`src/rtl/spi_shift_register_param.sv`:
```
// Parametrised full-duplex SPI master shift register, CPOL/CPHA modes 0..3.
// Optional SPI_SR_LOOPBACK_EN adds a loopback input that samples mosi internally.
module spi_shift_register_param #(
  parameter int DATA_W = 8,
  parameter int CNT_W  = $clog2(DATA_W + 1)
) (
  input  logic              PCLK,
  input  logic              PRESETn,
  input  logic              ss,
  input  logic              send_data,
  input  logic              receive_data,
  input  logic              miso,
`ifdef SPI_SR_LOOPBACK_EN
  input  logic              loopback,
`endif
  input  logic              cpol,
  input  logic              cphase,
  input  logic              lsbfe,
  input  logic [CNT_W-1:0]  word_len,
  input  logic [DATA_W-1:0] data_mosi,
  input  logic              flag_low,
  input  logic              flag_high,
  input  logic              flags_low,
  input  logic              flags_high,
  output logic [DATA_W-1:0] data_miso,
  output logic              mosi,
  output logic              busy,
  output logic              done
);

  typedef enum logic [1:0] {
    IDLE,
    XFER,
    DONE
  } state_t;

  localparam logic [CNT_W-1:0] NMAX = CNT_W'(DATA_W);
  localparam logic [CNT_W-1:0] ONE  = CNT_W'(1);

  state_t            state_q;
  logic [DATA_W-1:0] tx_q;
  logic [DATA_W-1:0] rx_q;
  logic [DATA_W-1:0] data_miso_q;
  logic [CNT_W-1:0]  n_q;
  logic [CNT_W-1:0]  cnt_q;
  logic [CNT_W-1:0]  lcnt_q;
  logic              lsb_q;
  logic              mode_q;
  logic              skip_q;
  logic              mosi_q;
  logic              busy_q;
  logic              done_q;

  logic [CNT_W-1:0]  n_ld;
  logic [CNT_W-1:0]  ld_idx;
  logic [CNT_W-1:0]  nm1;
  logic [CNT_W-1:0]  sidx;
  logic [CNT_W-1:0]  lnext;
  logic [CNT_W-1:0]  tidx;
  logic [DATA_W-1:0] ld_sh;
  logic [DATA_W-1:0] tx_sh;
  logic [DATA_W-1:0] bit_oh;
  logic [DATA_W-1:0] rx_nxt;
  logic [DATA_W-1:0] len_mask;
  logic              sample;
  logic              launch;
  logic              rx_bit;

  always_comb begin
    n_ld = word_len;
    if (word_len == '0 || word_len > NMAX) begin
      n_ld = NMAX;
    end
    ld_idx   = lsbfe ? '0 : n_ld - ONE;
    ld_sh    = data_mosi >> ld_idx;
    nm1      = n_q - ONE;
    sidx     = lsb_q ? cnt_q : nm1 - cnt_q;
    lnext    = lcnt_q + ONE;
    tidx     = lsb_q ? lnext : nm1 - lnext;
    tx_sh    = tx_q >> tidx;
    sample   = mode_q ? flags_high : flags_low;
    launch   = mode_q ? flag_low : flag_high;
`ifdef SPI_SR_LOOPBACK_EN
    rx_bit   = loopback ? mosi_q : miso;
`else
    rx_bit   = miso;
`endif
    bit_oh   = {{(DATA_W-1){1'b0}}, rx_bit} << sidx;
    rx_nxt   = rx_q | bit_oh;
    len_mask = ~({DATA_W{1'b1}} << n_q);
  end

  always_ff @(posedge PCLK or negedge PRESETn) begin
    if (!PRESETn) begin
      state_q     <= IDLE;
      tx_q        <= '0;
      rx_q        <= '0;
      data_miso_q <= '0;
      n_q         <= '0;
      cnt_q       <= '0;
      lcnt_q      <= '0;
      lsb_q       <= 1'b0;
      mode_q      <= 1'b0;
      skip_q      <= 1'b0;
      mosi_q      <= 1'b0;
      busy_q      <= 1'b0;
      done_q      <= 1'b0;
    end else begin
      done_q <= 1'b0;
      unique case (state_q)
        IDLE: begin
          mosi_q <= 1'b0;
          busy_q <= 1'b0;
          if (send_data && !ss) begin
            tx_q    <= data_mosi;
            rx_q    <= '0;
            n_q     <= n_ld;
            lsb_q   <= lsbfe;
            mode_q  <= (cpol == cphase);
            skip_q  <= cphase;
            cnt_q   <= '0;
            lcnt_q  <= '0;
            mosi_q  <= ld_sh[0];
            busy_q  <= 1'b1;
            state_q <= XFER;
          end
        end
        XFER: begin
          if (ss) begin
            state_q <= IDLE;
            busy_q  <= 1'b0;
            mosi_q  <= 1'b0;
            cnt_q   <= '0;
            lcnt_q  <= '0;
          end else begin
            // cphase=1 presents bit 0 at load, so its leading launch is a no-op
            if (launch) begin
              if (skip_q) begin
                skip_q <= 1'b0;
              end else if (lcnt_q != nm1) begin
                lcnt_q <= lnext;
                mosi_q <= tx_sh[0];
              end
            end
            if (sample) begin
              rx_q  <= rx_nxt;
              cnt_q <= cnt_q + ONE;
              if (cnt_q == nm1) begin
                state_q <= DONE;
                busy_q  <= 1'b0;
                done_q  <= 1'b1;
                if (receive_data) begin
                  data_miso_q <= rx_nxt & len_mask;
                end
              end
            end
          end
        end
        DONE: begin
          state_q <= IDLE;
          cnt_q   <= '0;
          lcnt_q  <= '0;
        end
        default: begin
          state_q <= IDLE;
        end
      endcase
    end
  end

  assign data_miso = data_miso_q;
  assign mosi      = mosi_q;
  assign busy      = busy_q;
  assign done      = done_q;

endmodule

```
`config.mk`:
```
export PLATFORM = ihp-sg13g2
export DESIGN_NAME = spi_shift_register_param
export DESIGN_NICKNAME = d
export VERILOG_FILES = /design/src/rtl/spi_shift_register_param.sv
export SDC_FILE = /design/constraint.sdc
export NUM_CORES = 1
export LEC_CHECK = 0
export ABC_AREA = 1
export BUFFER_PORTS_ARGS = -buffer_cell sg13g2_buf_4
export CAP_MARGIN = 20
export CORE_MARGIN = 20
export CORE_UTILIZATION = 55
export DETAILED_ROUTE_END_ITERATION = 10
export HOLD_SLACK_MARGIN = 0.12
export PLACE_DENSITY = 0.81
export SYNTH_ARGS = -nofsm -noshare
export SYNTH_HDL_FRONTEND = slang
export SYNTH_SLANG_ARGS = --single-unit
```
`constraint.sdc`:
```
create_clock -name PCLK -period 1.75 [get_ports PCLK]
set_input_delay 0.0875 -clock PCLK [delete_from_list [all_inputs] [get_ports PCLK]]
set_output_delay 0.0875 -clock PCLK [all_outputs]
set_load 0.02 [all_outputs]
```
==> results.md, run 1 <==
* Status: complete, no violations
* Multiplexer share of the synthesized area at 1.45%
* Yosys reg bits at 44
* Biggest fanout along the worst timing path at 8
* Count of pins on the block boundary at 36
* Via count of the first global-routing pass at 2619
* Count of standard-cell rows at 24
* Longest Clk Path Bufs at 2
* Fillers at 412
* Highest clock rate at 613 MHz
* Total Routed Length at 10.0 mm
* TritonCTS clock tree: built
* Die Y-Extent at 135 um
* Xor/xnor share of the synthesized area at 4.06%
* Start-to-end type of the worst setup path: reg2reg
* Number of placed cells counting well taps at 433
* Leak pwr at 200 nW
* Delay of the slowest critical-path stage at 0.29 ns
* Most used flip-flop cell after synthesis: sg13g2_dfrbpq_1
* Data required time of the critical path at 1.86 ns
* Final clock period utilization by the worst path at 93.3%
* Cell area reported after detailed placement at 5540 sq um
* Post-Syn Nets at 412
* Average vias per placed instance at 5.86
* Post-route clock skew at 0.0117 ns
* Starting density of the core at 58.1%
* Syn Inst Count at 387
* DRC violation total after the first TritonRoute iteration at 145
* Vias after detailed routing at 2749
* Initial antenna violation count at 0
* Number of cells in the finished layout apart from fillers at 469
* Clock transition at the registers of the reported paths at 0.04 ns
* Pre-Repair DR Iteration Count at 4
* Sequential cell area fraction in the yosys report at 43.0%
* Startpoint class of the critical path: register
* Overall fraction of global-route tracks in use at 7.60%
* Number of max-cap violations at 0
* Yosys warns at 1
* Final antenna-violating net count at 0
* Number of max-fanout violations in the final report at 0
* Synth Area per Inst at 12.9 sq um
* Total gr overflow at 0
* Delay-heaviest family, CP: simple AND/OR/NAND/NOR gates
* Count of cell types in the netlist at 24
* Final setup fails at 0
* Path type of the worst min-delay path: in2reg
* Setup crit end kind: register
* Critical Path, Cell by Cell: nand2_1 > inv_1 > nor2_1 > nor2_1 > a21oi_1 > inv_1 > a21oi_1 > a22oi_1 > buf_1 > nand3_1 > nand2_1 > nand2_1 > nand2_1
* Commonest non-fill, non-tap cell in the layout: sg13g2_nand2_1
* Number of cells on the worst reg-to-reg path at 13
* Nets at 492
* Diodes inserted at 0
* Post-synthesis compound-gate area fraction at 11.5%
* Shortest clock period the worst path allows after layout at 1.63 ns
* Total number of clock tree sinks at 44
* Final Slew Violations at 0
* R2r endpoint: data_miso[0]
* Maximum number of pins on one net before global-route repair at 9
* RR Startpoint: n_q[0]
* Main area contributors after synthesis: sg13g2_dfrbpq_1 43%, sg13g2_nand2_1 16%, sg13g2_nor2_1 6.5%
* P per Cell Area at 495 nW/um^2
* Peak supply drop at 0.00628 V
* Global-route wire length before repair at 15.5 mm
* Most used cells in the layout excluding fill and tap cells: 107 x sg13g2_nand2_1, 55 x sg13g2_inv_1, 45 x sg13g2_nor2_1, 44 x sg13g2_dfrbpq_1, 44 x sg13g2_buf_4
* Post-synthesis share of cell area spent on and, or, nand and nor gates at 32.3%
* Cell seen most often among critical-path stages: sg13g2_nand2_1
* Buffers plus inverters on the worst setup path at 3
* Total power at 2.99 mW
* Total clock buffers created by CTS at 9
* CORE AREA at 8620 sq um
* Worst-case hold path end point: state_q[0]
* Slowest CP cell: sg13g2_dfrbpq_1
* Average wire per standard cell at 21.4 um
* Cell Area, Synth at 5010 sq um
* Detail Placement HPWL at 7.53 mm
* Number of well-tap cells placed at 0
* Proportion of netlist area held by the largest area contributor at 43.0%
* Slew Limit Headroom at 89.9%
* Area enclosed by the die boundary at 18300 sq um
* Hold path startpoint: ss
* Weighted congestion reported at the end of routability-driven placement at 0.535
* Register-to-register setup slack at 0.12 ns
* Fraction of layout instances using a drive strength above 1 at 11.7%
* Pin slew with the least headroom to its limit at 0.252 ns
* Area leader, netlist: sg13g2_dfrbpq_1
* Root buf cell: sg13g2_buf_4
* Combinational family with the most area after synthesis: simple AND/OR/NAND/NOR gates
* Clock network latency to the later pin of the worst-skew pair at 0.23 ns
* Syn-to-layout area delta at 20.4%
* Horizontal die dimension at 135 um
* Arrival time worst endpoint at 1.74 ns
* Final number of hold-violating endpoints at 0
* Worst hold path depth at 3
* Number of remaining DRC errors at 0
* H-tree depth reported by CTS at 3
* Hold Worst Slack at 0.151 ns
* Number of port buffers at 35
* Post-layout instance area at 6030 sq um
registers in the layout, indices dropped and copies added (netlist names):
register / cells
busy: 1
cnt_q: 4
data_miso: 8
done: 1
lcnt_q: 4
lsb_q: 1
mode_q: 1
mosi: 1
n_q: 4
rx_q: 8
skip_q: 1
state_q: 2
tx_q: 8
stage by stage:
| stage | utilization [%] | TNS (ns) | setup WS, ns |
|---|---|---|---|
| 6_report | 70.0 | 0 | 0.118 |
| 5_1_grt | 70.0 | -0.0199 | -0.0111 |
| 4_1_cts | 69.5 | 0 | 0.124 |
| 3_5_place_dp | 64.3 | 0 | 0.134 |
| 3_3_place_gp | 64.3 | 0 | 0.202 |
| 2_1_floorplan | - | 0 | 0.301 |
power breakdown:
part / internal [mW] / switching (mW)
registers: 1.54 / 0.0840
clock network: 0.196 / 0.228
logic: 0.362 / 0.579
total: 2.10 / 0.891
cell usage after synthesis (5+ instances only):
cell type,instances
sg13g2_nor2_1,45
sg13g2_nand2b_1,5
sg13g2_o21ai_1,22
sg13g2_nor2_2,5
sg13g2_nor3_1,9
sg13g2_a21oi_1,22
sg13g2_dfrbpq_1,44
sg13g2_nand2_1,108
sg13g2_xnor2_1,11
sg13g2_nand3_1,26
sg13g2_a22oi_1,15
sg13g2_inv_1,51
worst max-delay path by stage:
stage	from	endpoint	cells after the start
2_1_floorplan	n_q[0]	data_miso[4]	13
3_3_place_gp	n_q[0]	data_miso[0]	15
3_5_place_dp	n_q[0]	data_miso[0]	14
4_1_cts	n_q[0]	data_miso[0]	14
5_1_grt	n_q[0]	data_miso[0]	15
6_report	n_q[0]	data_miso[0]	13
worst reg2reg max path, delay by kind of cell (launching register included):
| family | cells | stage delay [ns] |
|---|---|---|
| flops | 1 | 0.29 |
| compound gates | 3 | 0.34 |
| simple gates | 7 | 0.62 |
| buf+inv | 3 | 0.27 |
layer usage:
metal,up-vias,wire [um],GRT usage (%)
Metal5,-,47,0
Metal3,97,4370,12.1
Metal1,1442,-,-
Metal4,5,515,0
Metal2,1205,5080,19.1
cell type report:
cell class                      instances  area (sq um)  area share (%)
Multi-Input combinational cell        285          2470            41.0
Sequential cell                        44          2160            35.7
Timing Repair Buffer                   75           965            16.0
Clock inverter                          4          21.8           0.361
Inverter                               52           285            4.72
Clock buffer                            9           131            2.17
cell families after synthesis:
kind of cell | after synthesis
compound gates | 60
xor+xnor | 14
buf+inv | 58
mux | 4
flops | 44
simple gates | 207
timing repair:
action,in CTS,in global routing
endpoints found under the hold margin,20,0
hold buffers,18,0
endpoints found under the setup margin,0,8
setup buffers,0,5
gates resized for setup,0,2
No activity file was read; power rests on OpenSTA's default activity.
==> run 2: changes to the inputs <==
--- a/config.mk
+++ b/config.mk
@@ -6,7 +6,7 @@
 export NUM_CORES = 1
 export LEC_CHECK = 0
 export ABC_AREA = 1
-export BUFFER_PORTS_ARGS = -buffer_cell sg13g2_buf_4
+export BUFFER_PORTS_ARGS = -buffer_cell sg13g2_buf_2
 export CAP_MARGIN = 20
 export CORE_MARGIN = 20
 export CORE_UTILIZATION = 55
==> results.md, run 2 (same netlist as run 1, synthesis figures left out) <==
* Peak supply drop at 0.00468 V (was 0.00628 V)
* Net Switching at 0.876 mW (was 0.891 mW)
* Final number of hold-violating endpoints at 0 (unchanged)
* Root buf cell: sg13g2_buf_4 (unchanged)
* Maximum number of pins on one net before global-route repair at 9 (unchanged)
* Number of port buffers at 35 (unchanged)
* Slew Limit Headroom at 88.9% (was 89.9%)
* Area enclosed by the die boundary at 18300 sq um (unchanged)
* Status: complete, no violations (unchanged)
* R2r endpoint: data_miso[7] (was data_miso[0])
* Number of remaining DRC errors at 0 (unchanged)
* CORE AREA at 8620 sq um (unchanged)
* Total gr overflow at 0 (unchanged)
* Count of pins on the block boundary at 36 (unchanged)
* Worst hold path depth at 5 (was 3)
* Sum Neg Setup Slack at 0 ns (unchanged)
* Setup crit end kind: register (unchanged)
* Clock network latency to the later pin of the worst-skew pair at 0.23 ns (about the same)
* P per Cell Area at 506 nW/um^2 (was 495 nW/um^2)
* Hold path startpoint: receive_data (was ss)
* Highest clock rate at 611 MHz (was 613 MHz)
* Clock transition at the registers of the reported paths at 0.04 ns (about the same)
* Average vias per placed instance at 5.80 (was 5.86)
* Fillers at 436 (was 412)
* Average wire per standard cell at 21.3 um (was 21.4 um)
* Starting density of the core at 58.1% (unchanged)
* Total Routed Length at 9.92 mm (was 10.0 mm)
* Comb power frac at 30.7% (was 31.5%)
* Setup repair after global routing missed its margin: no
* Most used cells in the layout excluding fill and tap cells: 108 x sg13g2_nand2_1, 55 x sg13g2_inv_1, 45 x sg13g2_nor2_1, 44 x sg13g2_dfrbpq_1, 37 x sg13g2_buf_2 (was 107 x sg13g2_nand2_1, 55 x sg13g2_inv_1, 45 x sg13g2_nor2_1, 44 x sg13g2_dfrbpq_1, 44 x sg13g2_buf_4)
* Longest Clk Path Bufs at 2 (unchanged)
* Total power at 2.94 mW (was 2.99 mW)
* Data required time of the critical path at 1.87 ns (was 1.86 ns)
* Register-to-register setup slack at 0.11 ns (was 0.12 ns)
* Weighted congestion reported at the end of routability-driven placement at 0.536 (was 0.535)
* Leak pwr at 208 nW (was 200 nW)
* Total clock buffers created by CTS at 9 (unchanged)
* TritonCTS clock tree: built (unchanged)
* DRC violation total after the first TritonRoute iteration at 165 (was 145)
* Number of well-tap cells placed at 0 (unchanged)
* Clock power share at 14.2% (about the same)
* Number of cells on the worst reg-to-reg path at 12 (was 13)
* Final setup fails at 0 (unchanged)
* Initial antenna violation count at 0 (unchanged)
* Horizontal die dimension at 135 um (unchanged)
* Nets at 489 (was 492)
* Path type of the worst min-delay path: in2reg (unchanged)
* Number of max-cap violations at 0 (unchanged)
* Global-route wire length before repair at 15.7 mm (was 15.5 mm)
* Post-route clock skew at 0.00698 ns (was 0.0117 ns)
* Shortest clock period the worst path allows after layout at 1.64 ns (was 1.63 ns)
* Number of max-fanout violations in the final report at 0 (unchanged)
* Start-to-end type of the worst setup path: reg2reg (unchanged)
* Pin slew with the least headroom to its limit at 0.278 ns (was 0.252 ns)
* Pre-Repair DR Iteration Count at 4 (unchanged)
* Total number of clock tree sinks at 44 (unchanged)
* Die Y-Extent at 135 um (unchanged)
* Via count of the first global-routing pass at 2731 (was 2619)
* Arrival time worst endpoint at 1.75 ns (was 1.74 ns)
* Final Slew Violations at 0 (unchanged)
* Final antenna-violating net count at 0 (unchanged)
* Overall fraction of global-route tracks in use at 7.72% (was 7.60%)
* Startpoint class of the critical path: register (unchanged)
* Vias after detailed routing at 2705 (was 2749)
* Count of standard-cell rows at 24 (unchanged)
* RR Startpoint: n_q[0] (unchanged)
* H-tree depth reported by CTS at 3 (unchanged)
* Fraction of layout instances using a drive strength above 1 at 11.6% (was 11.7%)
* Biggest fanout along the worst timing path at 8 (unchanged)
* Detail Placement HPWL at 7.84 mm (was 7.53 mm)
* Syn-to-layout area delta at 16.1% (was 20.4%)
* Internal Dissipation at 2.07 mW (was 2.10 mW)
* Switching portion of total power at 29.7% (was 29.8%)
* Commonest non-fill, non-tap cell in the layout: sg13g2_nand2_1 (unchanged)
* Worst-case hold path end point: data_miso[1] (was state_q[0])
* Final clock period utilization by the worst path at 93.5% (was 93.3%)
* Share of total power in sequential cells at 55.0% (was 54.3%)
* Diodes inserted at 0 (unchanged)
run 2: timing repair:
| item | 4_1_cts | 5_1_grt |
|---|---|---|
| endpoints found under the setup margin | 0 | 8 |
| gates resized for setup | 0 | 1 |
| hold endpoints to repair | 19 | 0 |
| hold buffers | 18 | 0 |
| setup buffers | 0 | 2 |
run 2: routing by layer:
metal	wire, um	share of wire [%]	vias up	track usage [%]
Metal4	322	3.2	3	0.105
Metal5	24	0.24	-	0
Metal2	5020	51	1208	18.8
Metal3	4550	46	64	12.7
Metal1	-	-	1430	-
run 2: metrics by stage:
stage          utilization (%)  instances  instance area (sq um)  hold WS [ns]  setup WS [ns]
5_1_grt                   67.5        466                   5820         0.154       0.000289
4_1_cts                   67.3        464                   5800         0.143         0.0662
6_report                  67.5        466                   5820         0.156          0.114
3_5_place_dp              62.1        433                   5350         0.275         0.0726
2_1_floorplan                -        387                   5010         0.185          0.301
3_3_place_gp              62.1        433                   5350         0.274          0.136
run 2: worst max-delay path, cell delays in order (launching register included):
cell and delay (ns):
sg13g2_dfrbpq_1 0.25, sg13g2_nor2_2 0.15, sg13g2_xnor2_1 0.16, sg13g2_xnor2_1 0.17
sg13g2_inv_2 0.07, sg13g2_nor3_2 0.07, sg13g2_nand3_1 0.15, sg13g2_nor2_2 0.10
sg13g2_nand2_2 0.12, sg13g2_buf_1 0.13, sg13g2_nor2_2 0.05, sg13g2_nand2_1 0.06
sg13g2_nand2_1 0.03
run 2: worst max-delay path by stage:
stage	depth (start not counted)	slack, ns	startpoint	end
floorplan	13	0.30	n_q[0]	data_miso[4]
global placement	11	0.14	n_q[0]	data_miso[1]
detailed placement	11	0.07	n_q[0]	data_miso[2]
CTS	11	0.07	n_q[0]	data_miso[6]
global route	12	0.0003	n_q[0]	data_miso[7]
finish	12	0.11	n_q[0]	data_miso[7]
run 2: area by class of cell:
cell class	count	area, sq um	share of cell area [%]
clock inverter	4	21.8	0.374
timing repair buffer	72	753	12.9
inverter	52	285	4.90
multi-input combinational	285	2470	42.5
clock buffer	9	131	2.25
sequential	44	2160	37.1
run 2: power by group through the flow:
stage / Sequential (mW) / Combinational, mW / Clock, mW
floorplan: 1.61 / 0.659 / 0
global placement: 1.64 / 0.827 / 0
detailed placement: 1.64 / 0.848 / 0
CTS: 1.62 / 0.875 / 0.431
global route: 1.63 / 1.00 / 0.467
finish: 1.62 / 0.905 / 0.419
==> run 3: changes to the inputs <==
--- a/config.mk
+++ b/config.mk
@@ -9,10 +9,10 @@
 export BUFFER_PORTS_ARGS = -buffer_cell sg13g2_buf_2
 export CAP_MARGIN = 20
 export CORE_MARGIN = 20
-export CORE_UTILIZATION = 55
+export CORE_UTILIZATION = 50
 export DETAILED_ROUTE_END_ITERATION = 10
 export HOLD_SLACK_MARGIN = 0.12
-export PLACE_DENSITY = 0.81
+export PLACE_DENSITY = 0.75
 export SYNTH_ARGS = -nofsm -noshare
 export SYNTH_HDL_FRONTEND = slang
 export SYNTH_SLANG_ARGS = --single-unit
==> results.md, run 3 (same netlist as run 1, synthesis figures left out) <==
* Status: complete, no violations (unchanged)
* Longest Clk Path Bufs at 2 (unchanged)
* Number of well-tap cells placed at 0 (unchanged)
* Root buf cell: sg13g2_buf_4 (unchanged)
* Fillers at 509 (was 436)
* Total number of clock tree sinks at 44 (unchanged)
* Detail Placement HPWL at 7.74 mm (was 7.84 mm)
* Total clock buffers created by CTS at 9 (unchanged)
* Metal2 layer wirelength in the final routing at 5.00 mm (was 5.02 mm)
* Most used cells in the layout excluding fill and tap cells: 108 x sg13g2_nand2_1, 55 x sg13g2_inv_1, 45 x sg13g2_nor2_1, 43 x sg13g2_dfrbpq_1, 36 x sg13g2_buf_2 (was 108 x sg13g2_nand2_1, 55 x sg13g2_inv_1, 45 x sg13g2_nor2_1, 44 x sg13g2_dfrbpq_1, 37 x sg13g2_buf_2)
* Hold path startpoint: receive_data (unchanged)
* Syn-to-layout area delta at 16.7% (was 16.1%)
* Average wire per standard cell at 20.9 um (was 21.3 um)
* Arrival time worst endpoint at 1.74 ns (was 1.75 ns)
* CORE AREA at 9430 sq um (was 8620 sq um)
* Start-to-end type of the worst setup path: reg2reg (unchanged)
* Data required time of the critical path at 1.87 ns (about the same)
* Commonest non-fill, non-tap cell in the layout: sg13g2_nand2_1 (unchanged)
* RR Startpoint: n_q[1] (was n_q[0])
* Sum Neg Setup Slack at 0 ns (unchanged)
* H-tree depth reported by CTS at 3 (unchanged)
* Final number of hold-violating endpoints at 0 (unchanged)
* Slew Limit Headroom at 89.8% (was 88.9%)
* Final Slew Violations at 0 (unchanged)
* Number of cells on the worst reg-to-reg path at 11 (was 12)
* Starting density of the core at 53.1% (was 58.1%)
* WL Metal4 at 326 um (was 322 um)
* Biggest fanout along the worst timing path at 5 (was 8)
* Final antenna-violating net count at 0 (unchanged)
* Global-route wire length before repair at 15.5 mm (was 15.7 mm)
* Peak supply drop at 0.00629 V (was 0.00468 V)
* Worst hold path depth at 5 (unchanged)
* Clock transition at the registers of the reported paths at 0.05 ns (was 0.04 ns)
* Weighted congestion reported at the end of routability-driven placement at 0.540 (was 0.536)
* Average vias per placed instance at 5.77 (was 5.80)
* Via count of the first global-routing pass at 2638 (was 2731)
* Total power at 2.95 mW (was 2.94 mW)
* Setup crit end kind: register (unchanged)
* Pre-Repair DR Iteration Count at 4 (unchanged)
* Number of cells in the finished layout apart from fillers at 470 (was 466)
* Diodes inserted at 0 (unchanged)
* Total Metal3 wirelength after detailed routing at 4.48 mm (was 4.55 mm)
* Startpoint class of the critical path: register (unchanged)
* Final clock period utilization by the worst path at 92.9% (was 93.5%)
* Pin slew with the least headroom to its limit at 0.255 ns (was 0.278 ns)
* Path type of the worst min-delay path: in2reg (unchanged)
* Die Y-Extent at 140 um (was 135 um)
* P per Cell Area at 504 nW/um^2 (was 506 nW/um^2)
* Number of max-fanout violations in the final report at 0 (unchanged)
* Place WS at 0.0261 ns (was 0.0726 ns)
* Vias after detailed routing at 2713 (was 2705)
* Number of remaining DRC errors at 0 (unchanged)
* TritonCTS clock tree: built (unchanged)
* DRC violation total after the first TritonRoute iteration at 121 (was 165)
* Final Core Density at 62.0% (was 67.5%)
* Number of max-cap violations at 0 (unchanged)
* Post-route clock skew at 0.00841 ns (was 0.00698 ns)
* Horizontal die dimension at 140 um (was 135 um)
* Total gr overflow at 0 (unchanged)
* Area enclosed by the die boundary at 19600 sq um (was 18300 sq um)
* Count of standard-cell rows at 25 (was 24)
* Final WS setup at 0.124 ns (was 0.114 ns)
* Count of pins on the block boundary at 36 (unchanged)
* Number of placed cells counting well taps at 434 (was 433)
* Clock network latency to the later pin of the worst-skew pair at 0.23 ns (about the same)
* Leak pwr at 255 nW (was 208 nW)
* Initial antenna violation count at 0 (unchanged)
* Total Routed Length at 9.81 mm (was 9.92 mm)
* Number of port buffers at 35 (unchanged)
* Crit path launch: n_q[1] (was n_q[0])
* Maximum number of pins on one net before global-route repair at 9 (unchanged)
* Nets at 493 (was 489)
* Highest clock rate at 615 MHz (was 611 MHz)
* Overall fraction of global-route tracks in use at 6.97% (was 7.72%)
* Final setup fails at 0 (unchanged)
* Shortest clock period the worst path allows after layout at 1.63 ns (was 1.64 ns)
* Fraction of layout instances using a drive strength above 1 at 11.5% (was 11.6%)
[run 3: cell count changes in the layout (fill, tap and decap cells not counted), sizes merged]
cell / previous run / this run
buf: 63 / 67
[run 3: repair_timing]
item,4_1_cts,5_1_grt
setup endpoints to repair,0,8
hold buffers,18,0
resized for setup,0,2
endpoints found under the hold margin,17,0
setup buffers,0,5
[run 3: cell type report]
cell class	instances	area, sq um	share of cell area, %
Multi-Input combinational cell	285	2470	42.3
Sequential cell	44	2160	36.9
Timing Repair Buffer	76	780	13.3
Inverter	52	285	4.87
Clock buffer	9	131	2.23
Clock inverter	4	21.8	0.372
[run 3: final timing paths]
path                           endpoint  slack, ns
min                        data_miso[0]       0.15
min reg2reg                        mosi       0.29
max                        data_miso[5]       0.12
max in group asynchronous      cnt_q[2]       0.83
min in group asynchronous  data_miso[7]       0.42
max reg2reg                data_miso[5]       0.12
[run 3: metrics by stage]
| stage | cell area (sq um) | hold slack [ns] |
|---|---|---|
| 4_1_cts | 5810 | 0.134 |
| 2_1_floorplan | 5010 | 0.185 |
| 3_5_place_dp | 5360 | 0.274 |
| 6_report | 5850 | 0.146 |
| 5_1_grt | 5850 | 0.151 |
| 3_3_place_gp | 5360 | 0.273 |
[run 3: worst max-delay path: stages (launching register included)]
cell and delay, ns:
sg13g2_dfrbpq_1 0.22, sg13g2_nor2_2 0.13, sg13g2_xnor2_1 0.20, sg13g2_xnor2_1 0.17, sg13g2_buf_1 0.11, sg13g2_a21oi_1 0.07, sg13g2_a22oi_1 0.18, sg13g2_inv_1 0.13
sg13g2_nand3_1 0.10, sg13g2_nand2_1 0.10, sg13g2_nand2_1 0.06, sg13g2_nand2_1 0.05
[run 3: per-layer routing]
| layer | vias up | track usage, % |
|---|---|---|
| Metal5 | - | 0 |
| Metal4 | 2 | 0.0716 |
| Metal3 | 64 | 11.5 |
| Metal2 | 1207 | 17.0 |
| Metal1 | 1440 | - |
[run 3: power by group]
group          switching (mW)  total (mW)  internal [mW]
Clock                   0.227       0.422          0.196
Combinational           0.563       0.903          0.341
Sequential             0.0800        1.62           1.54
